--- src/rtl/decoder_nx_seq.sv ---
// decoder_nx_seq: registered N-to-2^N one-hot decoder with valid/ready load and timed sweep.
// Define DECODER_ACTIVE_LOW_EN for 74x138-style inverted y outputs.
module decoder_nx_seq #(
    parameter int N       = 3,
    parameter int DWELL_W = 4
) (
    input  logic               clk,
    input  logic               rst,
    input  logic               en,
    input  logic [N-1:0]       sel,
    input  logic               in_valid,
    output logic               in_ready,
    input  logic               sweep_start,
    input  logic [DWELL_W-1:0] dwell,
    output logic [(1<<N)-1:0]  y,
    output logic               y_valid,
    output logic               busy,
    output logic               sweep_done
);
    localparam int M = 1 << N;

    typedef enum logic {IDLE, SWEEP} state_t;

    state_t             state;
    logic [M-1:0]       hot;
    logic [N-1:0]       idx;
    logic [DWELL_W-1:0] cnt;
    logic [DWELL_W-1:0] dwell_q;

    assign in_ready = (state == IDLE) && en && !sweep_start;

`ifdef DECODER_ACTIVE_LOW_EN
    assign y = ~hot;
`else
    assign y = hot;
`endif

    always_ff @(posedge clk or posedge rst) begin
        if (rst) begin
            state      <= IDLE;
            hot        <= '0;
            idx        <= '0;
            cnt        <= '0;
            dwell_q    <= '0;
            y_valid    <= 1'b0;
            busy       <= 1'b0;
            sweep_done <= 1'b0;
        end else begin
            y_valid    <= 1'b0;
            sweep_done <= 1'b0;
            if (!en) begin
                state <= IDLE;
                hot   <= '0;
                busy  <= 1'b0;
            end else if (state == IDLE) begin
                if (sweep_start) begin
                    state   <= SWEEP;
                    busy    <= 1'b1;
                    idx     <= '0;
                    hot     <= M'(1);
                    cnt     <= dwell;
                    dwell_q <= dwell;
                    y_valid <= 1'b1;
                end else if (in_valid) begin
                    hot     <= M'(1) << sel;
                    y_valid <= 1'b1;
                end
            end else if (cnt != '0) begin
                cnt <= cnt - 1'b1;
            end else if (idx != '1) begin
                // walking the one-hot left is the same as decoding idx+1
                idx     <= idx + 1'b1;
                hot     <= hot << 1;
                cnt     <= dwell_q;
                y_valid <= 1'b1;
            end else begin
                state      <= IDLE;
                hot        <= '0;
                busy       <= 1'b0;
                sweep_done <= 1'b1;
            end
        end
    end
endmodule

--- config.mk ---
export PLATFORM = asap7
export DESIGN_NAME = decoder_nx_seq
export DESIGN_NICKNAME = d
export VERILOG_FILES = /design/src/rtl/decoder_nx_seq.sv
export SDC_FILE = /design/constraint.sdc
export NUM_CORES = 1
export LEC_CHECK = 0
export BUFFER_PORTS_ARGS = -buffer_cell BUFx4_ASAP7_75t_R
export CAP_MARGIN = 20
export CORE_ASPECT_RATIO = 0.6
export CORE_MARGIN = 1.5
export CORE_UTILIZATION = 56
export CORNER = BC
export DETAILED_ROUTE_END_ITERATION = 8
export PLACE_DENSITY = 0.88
export SLEW_MARGIN = 40
export SYNTH_ARGS = -nofsm -noshare
export SYNTH_HDL_FRONTEND = slang
export SYNTH_SLANG_ARGS = --single-unit
--- constraint.sdc ---
# times in ps, capacitances in fF
create_clock -name clk -period 220 [get_ports clk]
set_clock_uncertainty 20 [all_clocks]
set_input_delay 55 -clock clk [delete_from_list [all_inputs] [get_ports clk]]
set_output_delay 55 -clock clk [all_outputs]
set_load 1 [all_outputs]
--- asap7_excerpts/config.mk ---
# Some lines of asap7/config.mk
# A value set with ?= is a default, which the design's own settings replace.
export DONT_USE_CELLS          = *x1p*_ASAP7* *xp*_ASAP7*
export DONT_USE_CELLS          += SDF* ICG*
export IO_PLACER_H             ?= M4
export IO_PLACER_V             ?= M5
export PLACE_DENSITY ?= 0.60
export MIN_ROUTING_LAYER       ?= M2
export MIN_CLK_ROUTING_LAYER   ?= M4
export MAX_ROUTING_LAYER       ?= M7
--- asap7_excerpts/tech.lef ---
# Some lines of asap7/lef/asap7_tech_1x_201209.lef
LAYER M1
  TYPE ROUTING ;
  DIRECTION VERTICAL ;
  PITCH 0.036 ;
  WIDTH 0.018 ;
END M1
LAYER M2
  TYPE ROUTING ;
  DIRECTION HORIZONTAL ;
  WIDTH 0.018 ;
  PITCH 0.045 0.036 ;
END M2
LAYER M3
  TYPE ROUTING ;
  DIRECTION VERTICAL ;
  PITCH 0.036 ;
  WIDTH 0.018 ;
END M3
LAYER M4
  TYPE ROUTING ;
  DIRECTION HORIZONTAL ;
  PITCH 0.048 ;
  WIDTH 0.024 ;
END M4
LAYER M5
  TYPE ROUTING ;
  DIRECTION VERTICAL ;
  PITCH 0.048 ;
  WIDTH 0.024 ;
END M5
LAYER M6
  TYPE ROUTING ;
  DIRECTION HORIZONTAL ;
  PITCH 0.064 ;
  WIDTH 0.032 ;
END M6
LAYER M7
  TYPE ROUTING ;
  DIRECTION VERTICAL ;
  PITCH 0.064 ;
  WIDTH 0.032 ;
  TYPE ROUTING ;
  DIRECTION VERTICAL ;
END M7
# Some lines of asap7/lef/asap7sc7p5t_28_R_1x_220121a.lef
SITE asap7sc7p5t
  CLASS CORE ;
  SIZE 0.054 BY 0.270 ;
END asap7sc7p5t
--- asap7_excerpts/setRC.tcl ---
# Some lines of asap7/setRC.tcl
# kohm/um and fF/um, for estimates until the routed wires are extracted.
set_layer_rc -layer M2 -resistance 4.62311E-02 -capacitance 1.84542E-01
set_layer_rc -layer M3 -resistance 3.63251E-02 -capacitance 1.53955E-01
set_layer_rc -layer M4 -resistance 2.03083E-02 -capacitance 1.89434E-01
set_layer_rc -layer M5 -resistance 1.93005E-02 -capacitance 1.71593E-01
set_layer_rc -layer M6 -resistance 1.18619E-02 -capacitance 1.76146E-01
set_layer_rc -layer M7 -resistance 1.25311E-02 -capacitance 1.47030E-01
set_wire_rc -signal -resistance 3.23151E-02 -capacitance 1.73323E-01
set_wire_rc -clock -resistance 5.13971E-02 -capacitance 1.44549E-01
--- asap7_excerpts/cells.lib ---
/* Parts of the Liberty data used for synthesis and timing (excerpt, values as in the source).
   Cells: for some kinds of gate, the type with the most instances after synthesis of run 1. Some
   cells of the worst setup path after layout of run 1 are included. Delay tables are given for some
   arcs of that path. Units and nominal conditions, the same in each file, are given once. Other
   cells, attributes and tables are omitted. */
/* asap7/lib/NLDM/asap7sc7p5t_AO_RVT_FF_nldm_211120.lib.gz */
library (asap7sc7p5t_AO_RVT_FF_nldm_211120) {
  delay_model : table_lookup;
  capacitive_load_unit (1,ff);
  leakage_power_unit : "1pW";
  time_unit : "1ps";
  voltage_unit : "1V";
  nom_temperature : 0;
  nom_voltage : 0.77;
  operating_conditions (PVT_0P77V_0C) {
    process : 1;
    temperature : 0;
    voltage : 0.77;
  }
  cell (AO21x1_ASAP7_75t_R) {
    area : 0.08748;
    leakage_power () {
      value : 82.0151;
    }
    pin (Y) {
      direction : output;
      function : "(A1 * A2) + (B)";
    }
    pin (A1) {
      direction : input;
      capacitance : 0.620008;
    }
    pin (A2) {
      direction : input;
      capacitance : 0.634173;
    }
    pin (B) {
      direction : input;
      capacitance : 0.634463;
    }
  }
}
/* asap7/lib/NLDM/asap7sc7p5t_INVBUF_RVT_FF_nldm_220122.lib.gz */
library (asap7sc7p5t_INVBUF_RVT_FF_nldm_211120) {
  lu_table_template (delay_template_7x7_x1) {
    variable_1 : input_net_transition;
    variable_2 : total_output_net_capacitance;
  }
  cell (BUFx4_ASAP7_75t_R) {
    area : 0.10206;
    pin (Y) {
      direction : output;
      function : "A";
      timing () {
        related_pin : "A";
        timing_sense : positive_unate;
        timing_type : combinational;
        cell_fall (delay_template_7x7_x1) {
          index_1 ("5, 10, 20, 40, 80, 160, 320");
          index_2 ("2.88, 5.76, 11.52, 23.04, 46.08, 92.16, 184.32");
          values ( \
            "18.9473, 21.5124, 25.7711, 33.1743, 46.9534, 73.9535, 127.789", \
            "20.4529, 23.065, 27.3391, 34.754, 48.5328, 75.5265, 129.343", \
            "23.9217, 26.5185, 30.7907, 38.1769, 51.9492, 78.9506, 132.736", \
            "30.1347, 32.7855, 37.0947, 44.4477, 58.1987, 85.1778, 138.958", \
            "38.9961, 41.8456, 46.309, 53.9355, 67.826, 94.7909, 148.461", \
            "51.3636, 54.4924, 59.4302, 67.4496, 81.4959, 108.576, 162.229", \
            "68.7158, 72.2414, 77.7109, 86.2596, 100.606, 127.462, 180.908" \
          );
        }
      }
    }
    pin (A) {
      direction : input;
      capacitance : 0.581966;
    }
  }
  cell (INVx1_ASAP7_75t_R) {
    area : 0.04374;
    leakage_power () {
      value : 32.6162;
    }
    pin (Y) {
      direction : output;
      function : "!A";
    }
    pin (A) {
      direction : input;
      capacitance : 0.683716;
    }
  }
}
/* asap7/lib/NLDM/asap7sc7p5t_OA_RVT_FF_nldm_211120.lib.gz */
library (asap7sc7p5t_OA_RVT_FF_nldm_211120) {
  cell (OA21x2_ASAP7_75t_R) {
    area : 0.10206;
    leakage_power () {
      value : 118.393;
    }
    pin (Y) {
      direction : output;
      function : "(A1 * B) + (A2 * B)";
    }
    pin (A1) {
      direction : input;
      capacitance : 0.618357;
    }
    pin (A2) {
      direction : input;
      capacitance : 0.64849;
    }
    pin (B) {
      direction : input;
      capacitance : 0.636321;
    }
  }
}
/* asap7/lib/NLDM/asap7sc7p5t_SIMPLE_RVT_FF_nldm_211120.lib.gz */
library (asap7sc7p5t_SIMPLE_RVT_FF_nldm_250407) {
  cell (NAND2x1_ASAP7_75t_R) {
    area : 0.08748;
    cell_leakage_power : 73.0228;
    leakage_power () {
      value : 73.0228;
    }
    pin (Y) {
      direction : output;
      function : "(!A) + (!B)";
    }
    pin (A) {
      direction : input;
      capacitance : 1.07898;
    }
    pin (B) {
      direction : input;
      capacitance : 1.08055;
    }
  }
}
/* asap7/lib/NLDM/asap7sc7p5t_SEQ_RVT_FF_nldm_220123.lib */
library (asap7sc7p5t_SEQ_RVT_FF_nldm_220123) {
  lu_table_template (delay_template_7x7) {
    variable_1 : input_net_transition;
    variable_2 : total_output_net_capacitance;
  }
  cell (DFFASRHQNx1_ASAP7_75t_R) {
    area : 0.37908;
    leakage_power () {
      value : 190.671;
    }
    pin (QN) {
      direction : output;
      function : "IQN";
      timing () {
        related_pin : "CLK";
        timing_sense : non_unate;
        timing_type : rising_edge;
        cell_fall (delay_template_7x7) {
          index_1 ("5, 10, 20, 40, 80, 160, 320");
          index_2 ("0.72, 1.44, 2.88, 5.76, 11.52, 23.04, 46.08");
          values ( \
            "36.5224, 40.4407, 46.7566, 56.3899, 71.9257, 99.6584, 153.253", \
            "38.0546, 41.9779, 48.2945, 57.9249, 73.4601, 101.169, 154.744", \
            "40.8568, 44.7739, 51.0991, 60.73, 76.2625, 103.966, 157.508", \
            "45.0069, 48.9207, 55.2367, 64.8754, 80.4174, 108.155, 161.747", \
            "50.5199, 54.4289, 60.7485, 70.3828, 85.9414, 113.695, 167.257", \
            "57.7569, 61.6462, 67.9493, 77.5765, 93.1119, 120.851, 174.49", \
            "66.8251, 70.6945, 76.9778, 86.5942, 102.135, 129.85, 183.41" \
          );
        }
      }
    }
    pin (CLK) {
      direction : input;
      capacitance : 0.503152;
    }
    pin (D) {
      direction : input;
      capacitance : 0.623429;
    }
    pin (RESETN) {
      direction : input;
      capacitance : 0.802909;
    }
    pin (SETN) {
      direction : input;
      capacitance : 1.16446;
    }
    ff (IQN,IQNN) {
      clear : "!SETN";
      clocked_on : "CLK";
      next_state : "!D";
      preset : "!RESETN";
    }
  }
}
# ---- Word-level counts from Yosys, hierarchy flattened
# Index checks and enable logic that the tools add are counted.
dict set report classes {
  n_bitwise 1
  n_mul 0
  shifts 1
  mux 33
  div_mod_pow 0
  add_sub_neg 2
  magnitude_cmp 0
  n_eq_ne 8
  n_reduce_logical 10
}
# cell n
set op_table {}
lappend op_table {{8-bit 2-to-1 mux} 6}
lappend op_table {{1-bit 2-to-1 mux} 19}
lappend op_table {{4-bit 2-to-1 mux} 4}
lappend op_table {{3-bit 2-to-1 mux} 4}
lappend op_table {{3-bit inequality test, second input constant} 3}
lappend op_table {{3-bit AND reduction} 3}
lappend op_table {{1-bit by 3-bit << shifter with 8-bit output, first input constant} 1}
lappend op_table {{3-bit by 1-bit inequality test with 1-bit output, second input constant} 2}
lappend op_table {{4-bit by 1-bit inequality test with 1-bit output, second input constant} 1}
lappend op_table {{4-bit AND reduction} 1}
lappend op_table {{4-bit nonzero test} 1}
lappend op_table {{4-bit by 1-bit subtractor with 4-bit output, second input constant} 1}
lappend op_table {{3-bit by 1-bit adder with 3-bit output, second input constant} 1}
lappend op_table {{1-bit logical AND} 2}
lappend op_table {{2-bit by 1-bit inequality test with 1-bit output, second input constant} 1}
lappend op_table {{2-bit inequality test, second input constant} 1}
lappend op_table {{2-bit AND reduction} 1}
lappend op_table {{2-bit nonzero test} 1}
lappend op_table {{1-bit zero test} 1}
lappend op_table {{1-bit inverter} 1}
dict set report word_totals {
  register_bits 23
  mem_bits_rw 0
  mem_count 0
  output_inout_bits 12
  elab_cells 63
  rom_bits 0
  inputBits 12
  latchBits 0
}

# ---- Longest topological paths before layout
# Gate-level depths: netlist of run 1.
dict set report depth {
  ltp_word 5
  ltp_mapped 6
  depth_no_buf 5
}

# ---- Worst setup path after synthesis of run 1
# Ideal clock, no wire load.
dict set report synth_timing {
  path_type {input -> register}
  from {in sweep_start}
  to {reg hot[0] (netlist: y[0])}
  t_arrival_ps 157.6
  n_path_buf 2
  slack_ps 27.6
  setup_time_ps 14.8
  stages 6
  required_ps 185.2
  path_cell_list {BUFx6f > OR2x2 > OR2x2 > BUFx3 > NAND2x2 > AO21x1}
}
dict set report synth_via {
  elab_chain_cells 3
  elab_cells_between_ends 5
  classes_between {eq/ne: 1; mux: 3; reduce/logical: 1}
}
# item line
set synth_lines {}
lappend synth_lines {{start, declared} 13} ;# input logic sweep_start,
lappend synth_lines {{8-bit 2-to-1 mux} 56} ;# if (sweep_start) begin
lappend synth_lines {{8-bit 2-to-1 mux} 55} ;# end else if (state == IDLE) begin
lappend synth_lines {{8-bit 2-to-1 mux} 51} ;# if (!en) begin
lappend synth_lines {{end signal, assigned} 65} ;# hot <= M'(1) << sel;
lappend synth_lines {{end signal, assigned} 73} ;# hot <= hot << 1;
lappend synth_lines {{end, declared} 25} ;# logic [M-1:0] hot;
# Parallel ways exist; a longest one is shown, timed or not.
# A chain may end at the register's enable or synchronous reset.

# ---- Final worst setup path of run 1
dict set report layout_timing {
  from {reg state}
  to {out in_ready}
}
dict set report layout_via {
  elab_chain_cells 3
}
# item line
set layout_lines {}
lappend layout_lines {{start, declared} 24} ;# state_t state;
lappend layout_lines {{start signal, assigned} 40} ;# state <= IDLE;
lappend layout_lines {{start signal, assigned} 52} ;# state <= IDLE;
lappend layout_lines {{start signal, assigned} 57} ;# state <= SWEEP;
lappend layout_lines {{1-bit inverter (no line)} n/a}
lappend layout_lines {{1-bit logical AND (2 in series)} 30} ;# assign in_ready = (state == IDLE) && en && !sweep_start;
lappend layout_lines {{end, declared} 12} ;# output logic in_ready,
# Every way passes these cells.

# ---- Cells and area after synthesis of run 1, for the excerpt's cell types
# cell n total_area_um2
set synth_cell_usage {}
lappend synth_cell_usage {INVx1 24 1.050}
lappend synth_cell_usage {DFFASRHQNx1 23 8.719}
lappend synth_cell_usage {AO21x1 15 1.312}
lappend synth_cell_usage {OA21x2 11 1.123}
lappend synth_cell_usage {NAND2x1 10 0.875}
lappend synth_cell_usage {{types not in the excerpt (29)} 60 6.721}
lappend synth_cell_usage {{all cells} 143 19.800}

# ---- Slew, load and delay along the final worst setup path of run 1
# Extracted parasitics: loads include the wires, and delays are computed at the effective capacitance, not at the whole load.
dict set report layout_path_start {
  path_type {register -> output}
  launch_clk_at_ps 35.9
}
# cell pins edges input_wire_delay_ps in_slew_ps load_cap_fF arc_delay_ps
set layout_path_arcs {}
lappend layout_path_arcs {DFFASRHQNx1 {CLK to QN} {rise to fall} 0.0 27.6 2.01 48.7}
lappend layout_path_arcs {NAND2x1 {A to Y} {fall to rise} 0.2 22.7 4.75 24.6}
lappend layout_path_arcs {NOR2x1 {B to Y} {rise to fall} 0.2 35.6 0.61 10.1}
lappend layout_path_arcs {BUFx4 {A to Y} {fall to fall} 0.0 11.1 1.19 19.3}
dict set report layout_capture {
  t_arrival_ps 139.3
  required_ps 145.0
  slack_ps 5.7
}

==> run summary, run 1 <==
Among all flip-flop cells after synthesis, the most frequent one is DFFASRHQNx1. TritonCTS built the clock tree. The clock network fraction of design power is 19.4%. The library cell used most frequently in the layout, excluding fill and tap cells, is INVx1. The critical path starts at state.

The number of global-route vias before repair was 1359. The tools report the synthesized area as 19.8 sq um. Adding up every negative setup slack in the final design gives 0 ps. No sink is reached through more buffers than the 2 on the longest clock path.

The number of nets in the finished design was 207; the maximum achievable frequency was 4670 MHz. Total routing resource utilization after global routing: 6.06%. The post-synthesis cell type count is 34, and the switching power is 132 uW. Across all register-to-register paths, the minimum setup slack is 15 ps. CTS saw 23 sinks.

Routability-driven placement finished with a final weighted congestion of 0.537. The worst register-to-register path ends at cnt[2]. The depth of the worst register-to-register path is 7, and the number of fill cells is 178.

Setup violations remaining at the end of the flow were counted as 0. The logs give 139 ps for the signal arrival time at the worst endpoint and 36 ps for the latest clock arrival within the worst-skew pair. Registers are responsible for 44.1% of the overall power.

Summed over all layers, the routed wires come to 393 um. The worst setup path is launched from a flop. The number of storage elements in the synthesis netlist works out to 23.

Traced cell by cell, the critical path runs through NAND2x1 -> NOR2x1 -> BUFx4. Critical setup path kind: reg2out. The initial core utilization was 60.2%; the delay of the slowest cell on the worst path was 49 ps. The tools report the total of max-cap violations as 0. Of all cell types, the one taking the most synthesized area is DFFASRHQNx1. The run gives 8.72 sq um as the area taken by flip-flops and latches. Ranked by total cell area, the synthesized netlist is headed by DFFASRHQNx1 44%, AO21x1 6.6%, OA21x2 5.7%, INVx1 5.3%, NAND2x1 4.4%. For this design, the slowest cell found on the critical path is DFFASRHQNx1. The repair_antennas step left the layout with diodes totalling 0.

The power per cell area is 14900 nW/um^2, and the internal power contribution is 231 uW. The first routing iteration left 66 violations. Post-route antenna net violation count: 0. In the synthesized netlist, the number of instances is 143. The worst pin sits at a relative slew slack of 82.6%. The via total after detailed routing is 1552. The number of failing hold endpoints at the final stage is 0, and the overall die area is 81.2 sq um.

The design draws 363 uW. The root buffer cell chosen for the clock tree is BUFx2. Compared with the post-synthesis result, the final layout area differs by 23.1%.

Number of cells on the worst hold path: 2. The total overflow left after global routing is 0. After detailed routing, the average wire length per cell comes to 1.74 um. Cells with a size suffix above 1 make up 34.5% of the layout.

Fraction of synthesis flops using an asynchronous set or reset pin: 100%. Once detailed placement completed, the half-perimeter wirelength came to 314 um. Prior to clock tree synthesis, the placed netlist has a worst setup slack of 15.6 ps. The sequential fraction of the synthesis area is 44.0%. The die is 7.61 um tall. The number of logic stages on the critical path including buffering was 3; the area share of the leading cell type in the synthesized netlist was 44.0%. The tools report the type of element capturing the critical path as a primary output. Each instance of the synthesized netlist takes up on average 0.138 sq um.

The number of remaining DRC errors came out at 0. In this run the standard cell core region covers 32.9 sq um. The number of top-level pins is 24. The floorplan die width came out at 10.7 um. The maximum vdd ir drop is 3.89 mV. Endpoint of the worst setup timing path: in_ready. The family of cells with the greatest summed delay on the critical path is flip-flops. The clock-pin slew of the registers on the worst-case setup and hold paths was 28 ps. The count of buffer and inverter cells on the critical path came out at 1. Number of warnings reported in the yosys synthesis log: 1. The share of power burned in combinational logic was 36.5%. The worst register-to-register path begins at state. The tools report the leakage dissipation as 12.2 nW. After layout, the worst setup slack is 5.75 ps. In this run the worst path has a maximum fanout of 6.

Instance area after placement: 24.0 sq um. The top cell types in the final layout, fill and taps aside, are 24 x INVx1, 23 x DFFASRHQNx1, 23 x TIEHIx1, 23 x BUFx4, 15 x AO21x1. The number of vias per cell after detailed routing was 6.87; the number of CTS-inserted buffers was 3.

The shortest period the worst path allows came out at 214 ps. Setup repair after global routing left no endpoint under its margin. The slew of the pin with the lowest slew margin is 55.6 ps. Net switching is 36.3% of the power.

For this run, the detailed router's first-pass iteration total came to 2. The count of buffers added on input and output ports is 23. The run finished with clean final reports.

STA puts the critical path data required time at 145 ps. The finished cells cover 24.4 sq um. The worst hold path belongs to the class in2reg. The run gives 0 as the number of max-slew violations in the final report. The tools report the H-tree depth as 1.

The initialized floorplan defines 16 standard-cell rows. The multi-input combinational cells in the finished layout cover a total of 9.13 sq um. The final critical path takes up 97.4% of the cycle. Entering global routing, the biggest net connects 24 pins. The wire length of the first global-routing pass is 638 um.
## metrics by stage
stage | hold WS (ps) | utilization, % | cells
floorplan | 21.1 | - | 165
global placement | 23.1 | 73.0 | 221
detailed placement | 25.7 | 73.0 | 221
CTS | 16.4 | 74.1 | 226
global route | 14.3 | 74.1 | 226
finish | 16.6 | 74.1 | 226
## flip-flops by register name, indices dropped and copies added (netlist names)
name,cells
idx,3
cnt,4
busy,1
y_valid,1
dwell_q,4
sweep_done,1
y,8
state,1
## worst min path at each step
| stage | startpoint | end | slack (ps) |
|---|---|---|---|
| 6_report | dwell[3] | dwell_q[3] | 17 |
| 5_1_grt | dwell[3] | dwell_q[3] | 14 |
| 3_3_place_gp | idx[2] | idx[2] | 23 |
| 3_5_place_dp | idx[2] | idx[2] | 26 |
| 2_1_floorplan | idx[2] | idx[2] | 21 |
| 4_1_cts | dwell[3] | dwell_q[3] | 16 |
## Yosys cell counts (4+ instances only)
master / n
AO21x1: 15
AOI21x1: 4
DFFASRHQNx1: 23
INVx1: 24
NAND2x1: 10
NOR2x1: 4
OA21x2: 11
OA33x2: 4
OAI21x1: 7
## power groups by stage
| stage | logic [mW] | clock network (mW) | registers [mW] |
|---|---|---|---|
| final | 0.133 | 0.0706 | 0.160 |
| after global routing | 0.138 | 0.0770 | 0.161 |
| after CTS | 0.132 | 0.0713 | 0.160 |
| after detailed placement | 0.129 | 0 | 0.164 |
| after global placement | 0.127 | 0 | 0.163 |
| after floorplan | 0.0971 | 0 | 0.164 |
## metal layers
layer  global-route usage (%)  wire (um)
M7                          0          0
M5                       1.77         19
M4                       2.37         53
M3                       10.9        179
M2                       14.8        141
M6                          0          0
## area by class of cell
| type | instances | area share [%] |
|---|---|---|
| multi-input cells | 87 | 37.4 |
| repair buffers | 31 | 12.7 |
| clock buffers | 4 | 1.20 |
| well taps | 32 | 3.83 |
| tie cells | 23 | 4.13 |
| inverters | 26 | 4.90 |
| flip-flops and latches | 23 | 35.8 |
## what timing repair did
| action | 4_1_cts | 5_1_grt |
|---|---|---|
| setup buffers | 1 | 0 |
| resized for setup | 0 | 0 |
| hold buffers | 0 | 0 |
| endpoints found under the setup margin | 1 | 0 |
## cells by family after synthesis
logic type / Yosys count / share of synthesized area [%]
compound gates: 49 / 26.9
simple gates: 38 / 19.2
buf+inv: 32 / 9.65
flops: 23 / 44.0
other cells: 1 / 0.221
No activity file was read; power rests on OpenSTA's default activity.
==> run 2, diff against run 1 <==
==> config.mk (replaced) <==
export PLATFORM = asap7
export DESIGN_NAME = decoder_nx_seq
export DESIGN_NICKNAME = d
export VERILOG_FILES = /design/src/rtl/decoder_nx_seq.sv
export SDC_FILE = /design/constraint.sdc
export NUM_CORES = 1
export LEC_CHECK = 0
export CAP_MARGIN = 20
export CORE_ASPECT_RATIO = 0.6
export CORE_MARGIN = 1.5
export CORE_UTILIZATION = 60
export CORNER = BC
export DETAILED_ROUTE_END_ITERATION = 8
export DONT_BUFFER_PORTS = 1
export PLACE_DENSITY = 0.86
export SLEW_MARGIN = 20
export SYNTH_ARGS = -nofsm -noshare
export SYNTH_HDL_FRONTEND = slang
export SYNTH_SLANG_ARGS = --single-unit
==> run summary, run 2 (synthesis results as in run 1) <==
STA classifies the critical path startpoint as a flop. The worst path in the final design needs a cycle of 208 ps, including I/O delays and setup. The most critical setup path has its startpoint at cnt[0].

Summed over all cells, the static leakage comes to 10.1 nW. For the overall die area, the log shows 77.6 sq um. Leaving out fill and tap cells, the most frequent cell in the layout is INVx1. Of all nets on the critical path, the largest fanout is 8. In this run the tightest slew margin relative to its limit is 55.9%. The final global-route overflow total is 0, and the total routing resource utilization after global routing is 6.22%. The floorplan step set the die height to 7.45 um.

For the worst setup path, the data required time is 224 ps. The estimated wirelength of the detail-placed design was 305 um. The startpoint identified for the worst register-to-register timing path is cnt[0]. Summing all placed instances gives a cell area of 21.2 sq um. The M3 layer wire length in the routed design came out at 179 um.

The clock reaches the later pin of the worst-skew pair after 38 ps. The signal on the critical path passes through AND4x2 -> OR3x4 -> NAND2x2 -> AO21x1. In the detailed route, the total length drawn on M4 is 56 um. The detailed router put a total of 136 um of wire on M2. The largest net degree at the start of global routing is 24. The worst setup path is captured at a flop.

Summing over every cut layer, the via total after detailed routing is 1467. The root buffer cell was BUFx2. Number of failing hold endpoints at the final stage: 0. Setup repair after global routing left no endpoint under its margin. The design draws 343 uW.

Data on the critical path arrives at its endpoint at 212 ps. Wires add up to 390 um. The number of vias per cell after detailed routing works out to 7.12. The fraction of the cycle the final worst path needs is 94.4%, and the maximum achievable frequency is 4820 MHz. The antenna diode count is 0, and the number of nets in the finished design is 187. For the number of fill cells, the log shows 166. The number of cells on the worst hold path is 2. The slew of the pin with the lowest slew margin is 141 ps.

In the layout the commonest cells are 24 x INVx1, 23 x DFFASRHQNx1, 23 x TIEHIx1. TritonCTS created 3 clock buffers. For the number of top-level pins, the log shows 24. After routing the design area is 22.1 sq um. The aggregate negative setup slack is 0 ps, and the detailed-router iteration count before antenna repair is 4. The slowest stage of the critical path is the DFFASRHQNx1 cell.

The critical setup path kind is reg2reg. VDD sags by at most 3.70 mV. The clock-pin slew of the registers on the worst-case setup and hold paths is 31 ps.

The run gives 16 as the standard-cell row count. The share of post-route cells with drive strength above 1 is 27.0%. The number of global-route vias before repair is 1303, and the depth of the worst register-to-register path is 4. The startpoint identified for the worst hold timing path is sel[2]. The worst hold path belongs to the class in2reg. CTS saw 23 sinks. In the routed design, unresolved DRC markers number 0. For the area of the core, the log shows 32.0 sq um.

Routability-driven placement finished with a final weighted congestion of 0.547. The run finished with clean final reports. The area added between synthesis and finish was 11.8%. The post-route antenna net violation count was 0; the power per cell area was 15500 nW/um^2. In this design, the stage delay of the slowest critical-path cell is 58 ps. Initial core utilization: 62.0%. TritonCTS built the clock tree. For the final-report setup violation count, the log shows 0. The die is 10.4 um wide.

The run gives 42 as the detailed router's first-iteration violation count. The first global-routing pass estimated 636 um of wire. The run gives 0 as the total of max-cap violations.

The H-tree depth came out at 1. Clock tree buffer depth: 2. After detailed routing, the average wire length per cell comes to 1.89 um. Number of flip-flops under the largest register name: 8. The number of buffers added on ports is 0. For the number of max-slew violations in the final report, the log shows 0.
==> run 2: cell count changes in the layout (fill, tap and decap cells not counted) <==
cell / previous run / this run
BUFx4: 23 / 0
BUFx2: 4 / 11
BUFx3: 7 / 3
BUFx6f: 1 / 0
INVx4: 1 / 2
==> run 2: timing repair <==
action | 4_1_cts | 5_1_grt
gates resized for setup | 0 | 0
hold endpoints to repair | 5 | 3
setup buffers | 1 | 0
hold buffers | 5 | 3
endpoints found under the setup margin | 1 | 0
==> run 2: stage by stage <==
stage	setup WS [ps]	hold WS, ps	cells	util (%)
floorplan	27.6	21.1	165	-
global placement	26.0	23.2	193	66.2
detailed placement	20.9	24.1	193	66.2
CTS	14.3	0.277	203	68.6
global route	9.43	0.289	206	69.3
finish	12.3	2.49	206	69.3
==> run 2: cell type report <==
cell class / count / area [sq um] / area share (%)
Clock buffer: 3 / 0.219 / 0.988
Inverter: 26 / 1.20 / 5.40
Sequential cell: 23 / 8.72 / 39.4
Multi-Input combinational cell: 87 / 9.13 / 41.2
Tie cell: 23 / 1.01 / 4.55
Tap cell: 32 / 0.933 / 4.22
Timing Repair Buffer: 11 / 0.846 / 3.82
Clock inverter: 1 / 0.0875 / 0.395
==> run 2: final timing paths <==
path,endpoint,slack (ps)
setup / recovery,y[0],12
hold reg to reg,idx[2],24
hold / removal,y[2],2
max in group asynchronous,idx[1],141
min in group asynchronous,y[0],13
setup reg to reg,y[0],12
==> run 2: power breakdown <==
part	internal (mW)	switching, mW
clock network	0.0218	0.0517
registers	0.142	0.0224
logic	0.0486	0.0567
total	0.212	0.131
==> run 2: worst max-delay path: cells and delay by family (launching register included) <==
kind	cells	cell delay [ps]
compound gates	1	19
simple gates	3	96
flops	1	58
==> run 2: metal layers <==
metal | global-route usage (%) | part of all wire [%]
M2 | 14.9 | 35
M5 | 1.71 | 4.6
M4 | 2.56 | 14
M3 | 11.3 | 46
M7 | 0 | 0
M6 | 0 | 0
==> run 3, diff against run 2 <==
--- a/config.mk
+++ b/config.mk
@@ -13,6 +13,7 @@
 export DETAILED_ROUTE_END_ITERATION = 8
 export DONT_BUFFER_PORTS = 1
 export PLACE_DENSITY = 0.86
+export REMOVE_ABC_BUFFERS = 1
 export SLEW_MARGIN = 20
 export SYNTH_ARGS = -nofsm -noshare
 export SYNTH_HDL_FRONTEND = slang
==> run summary, run 3 (synthesis results as in run 1) <==
The via total after detailed routing is 1480. The most common cell after layout, fill and taps aside was INVx1. In this run, post-CTS repair resized a total of 0 instances. Global routing finished with a remaining overflow of 0. The number of max-slew violations in the final report came out at 0. Start point of the worst min-delay path: en. TritonCTS built the clock tree. After layout, the worst path uses 94.4% of the clock period.

The area added between synthesis and finish was 11.4%; the wire length of the first global-routing pass was 624 um. The worst setup path is captured at a flop. Setup violations remaining at the end of the flow were counted as 0. The number of vias per cell after detailed routing came out at 7.22. Global routing consumed, over all layers together, 6.11% of the routing resources. The largest fanout of any net on the critical path was 8; the initial core utilization was 62.0%. The power per cell area came out at 15400 nW/um^2. Clock tree buffer depth: 2.

For the worst-skew pair, the clock arrives at the later sink with an insertion delay of 36 ps. Measured against its own limit, the worst slew margin works out to 56.2%. The sequential cells in the finished layout cover a total of 8.72 sq um. The kind of start point of the critical path was a flop. The detailed router's first-iteration violation count was 59; the power consumption was 339 uW. The multi-input combinational cells in the finished layout cover a total of 9.13 sq um. The number of fill cells was 175; the clock-pin slew of the registers on the worst-case setup and hold paths was 27 ps. Overall die area: 77.6 sq um.

In the layout the commonest cells are 24 x INVx1, 23 x DFFASRHQNx1, 23 x TIEHIx1. The H-tree depth was 1. Dividing the detail-routed wire length by the instance count gives 1.86 um. In this run the vertical extent of the chip is 7.45 um.

The number of global-route vias before repair is 1288, and the number of nets in the finished design is 186. 0 antenna diodes ended up in the layout. The worst hold path class was in2reg.

Entering global routing, the biggest net connects 24 pins. The tool flagged a number of max-cap violations equal to 0. Tracing the worst setup path back leads to its startpoint at cnt[0].

The slew of the pin with the lowest slew margin was 140 ps. Hold is met by 3.51 ps. At the end of routability-driven placement, the weighted congestion stood at 0.521. The area of the core is 32.0 sq um. The critical setup path kind was reg2reg.

After detailed routing, the number of remaining DRC violations is 0. The number of failing hold endpoints at the final stage was 0; the detailed-router iteration count before antenna repair was 2. Based on the critical path, the design can be clocked at up to 4820 MHz. The run gives 16 as the standard-cell row count.

Setup repair after global routing left no endpoint under its margin. At the end of the flow the core is filled with cells to 69.0%. The cell count after placement was 194.

Data arrives at the worst endpoint at 211 ps. In this run the static leakage power is 10.1 nW. The share of post-route cells with drive strength above 1 is 26.6%, and the estimated wirelength of the detail-placed design is 296 um.

The run finished with clean final reports. TritonCTS created 3 clock buffers. Clock tree synthesis found a total of 23 sinks. For the post-route antenna net violation count, the log shows 0. The count of buffers added on input and output ports is 0. The maximum vdd ir drop was 3.24 mV. The register with the most flip-flops in the layout has 8 of them.

Shortest period the worst path allows: 208 ps. The root buffer cell chosen for the clock tree is BUFx2. The floorplan die width came out at 10.4 um. Number of top-level pins: 24. For the filler-free cell count of the finished design, the log shows 205. Origin of the critical flop-to-flop path: cnt[0].

For the worst setup path, the data required time is 223 ps. Wires add up to 382 um.
run 3: changes by cell type in the layout (fill, tap and decap cells not counted), sizes merged:
| cell | before | now |
|---|---|---|
| INV | 27 | 26 |
run 3: area by class of cell:
cell class	count	share of cell area (%)
Clock buffer	4	1.32
Inverter	26	5.42
Multi-Input combinational cell	87	41.4
Sequential cell	23	39.5
Tap cell	32	4.23
Tie cell	23	4.56
Timing Repair Buffer	10	3.57
run 3: routing by layer:
layer	wire [um]	GRT usage, %	vias to the layer above	part of all wire (%)
M6	0	0	0	0
M3	166	10.8	130	43
M2	140	14.6	795	37
M7	0	0	-	0
M4	54	2.62	19	14
M1	-	-	536	-
M5	21	2.09	0	5.5
run 3: path summary, 6_finish.rpt:
kind | cells past startpoint | slack [ps] | endpoint
max reg2reg | 4 | 12 | y[0]
min | 2 | 4 | cnt[3]
max in group asynchronous | 1 | 140 | dwell_q[1]
min in group asynchronous | 1 | 19 | y_valid
min reg2reg | 1 | 24 | idx[2]
max | 4 | 12 | y[0]
run 3: repair_timing:
action	4_1_cts	5_1_grt
hold buffers	4	2
setup buffers	1	0
endpoints found under the setup margin	1	0
hold endpoints to repair	4	2
run 3: report_power, final:
part           internal (mW)  total (mW)  switching [mW]
Sequential             0.142       0.164          0.0223
Clock                 0.0244      0.0705          0.0461
Combinational         0.0489       0.105          0.0561
run 3: through the flow:
step / setup WS, ps / TNS, ps / area (sq um)
finish: 12.4 / 0 / 22.1
global route: 8.13 / 0 / 22.1
CTS: 15.7 / 0 / 21.9
detailed placement: 20.8 / 0 / 21.2
global placement: 23.0 / 0 / 21.2
floorplan: -0.214 / -0.214 / 20.0
run 3: worst max-delay path, cell delays in order, from the launching register on:
cell         delay (ps)
DFFASRHQNx1          58
AND4x2               29
OR3x4                42
NAND2x2              25
AO21x1               19
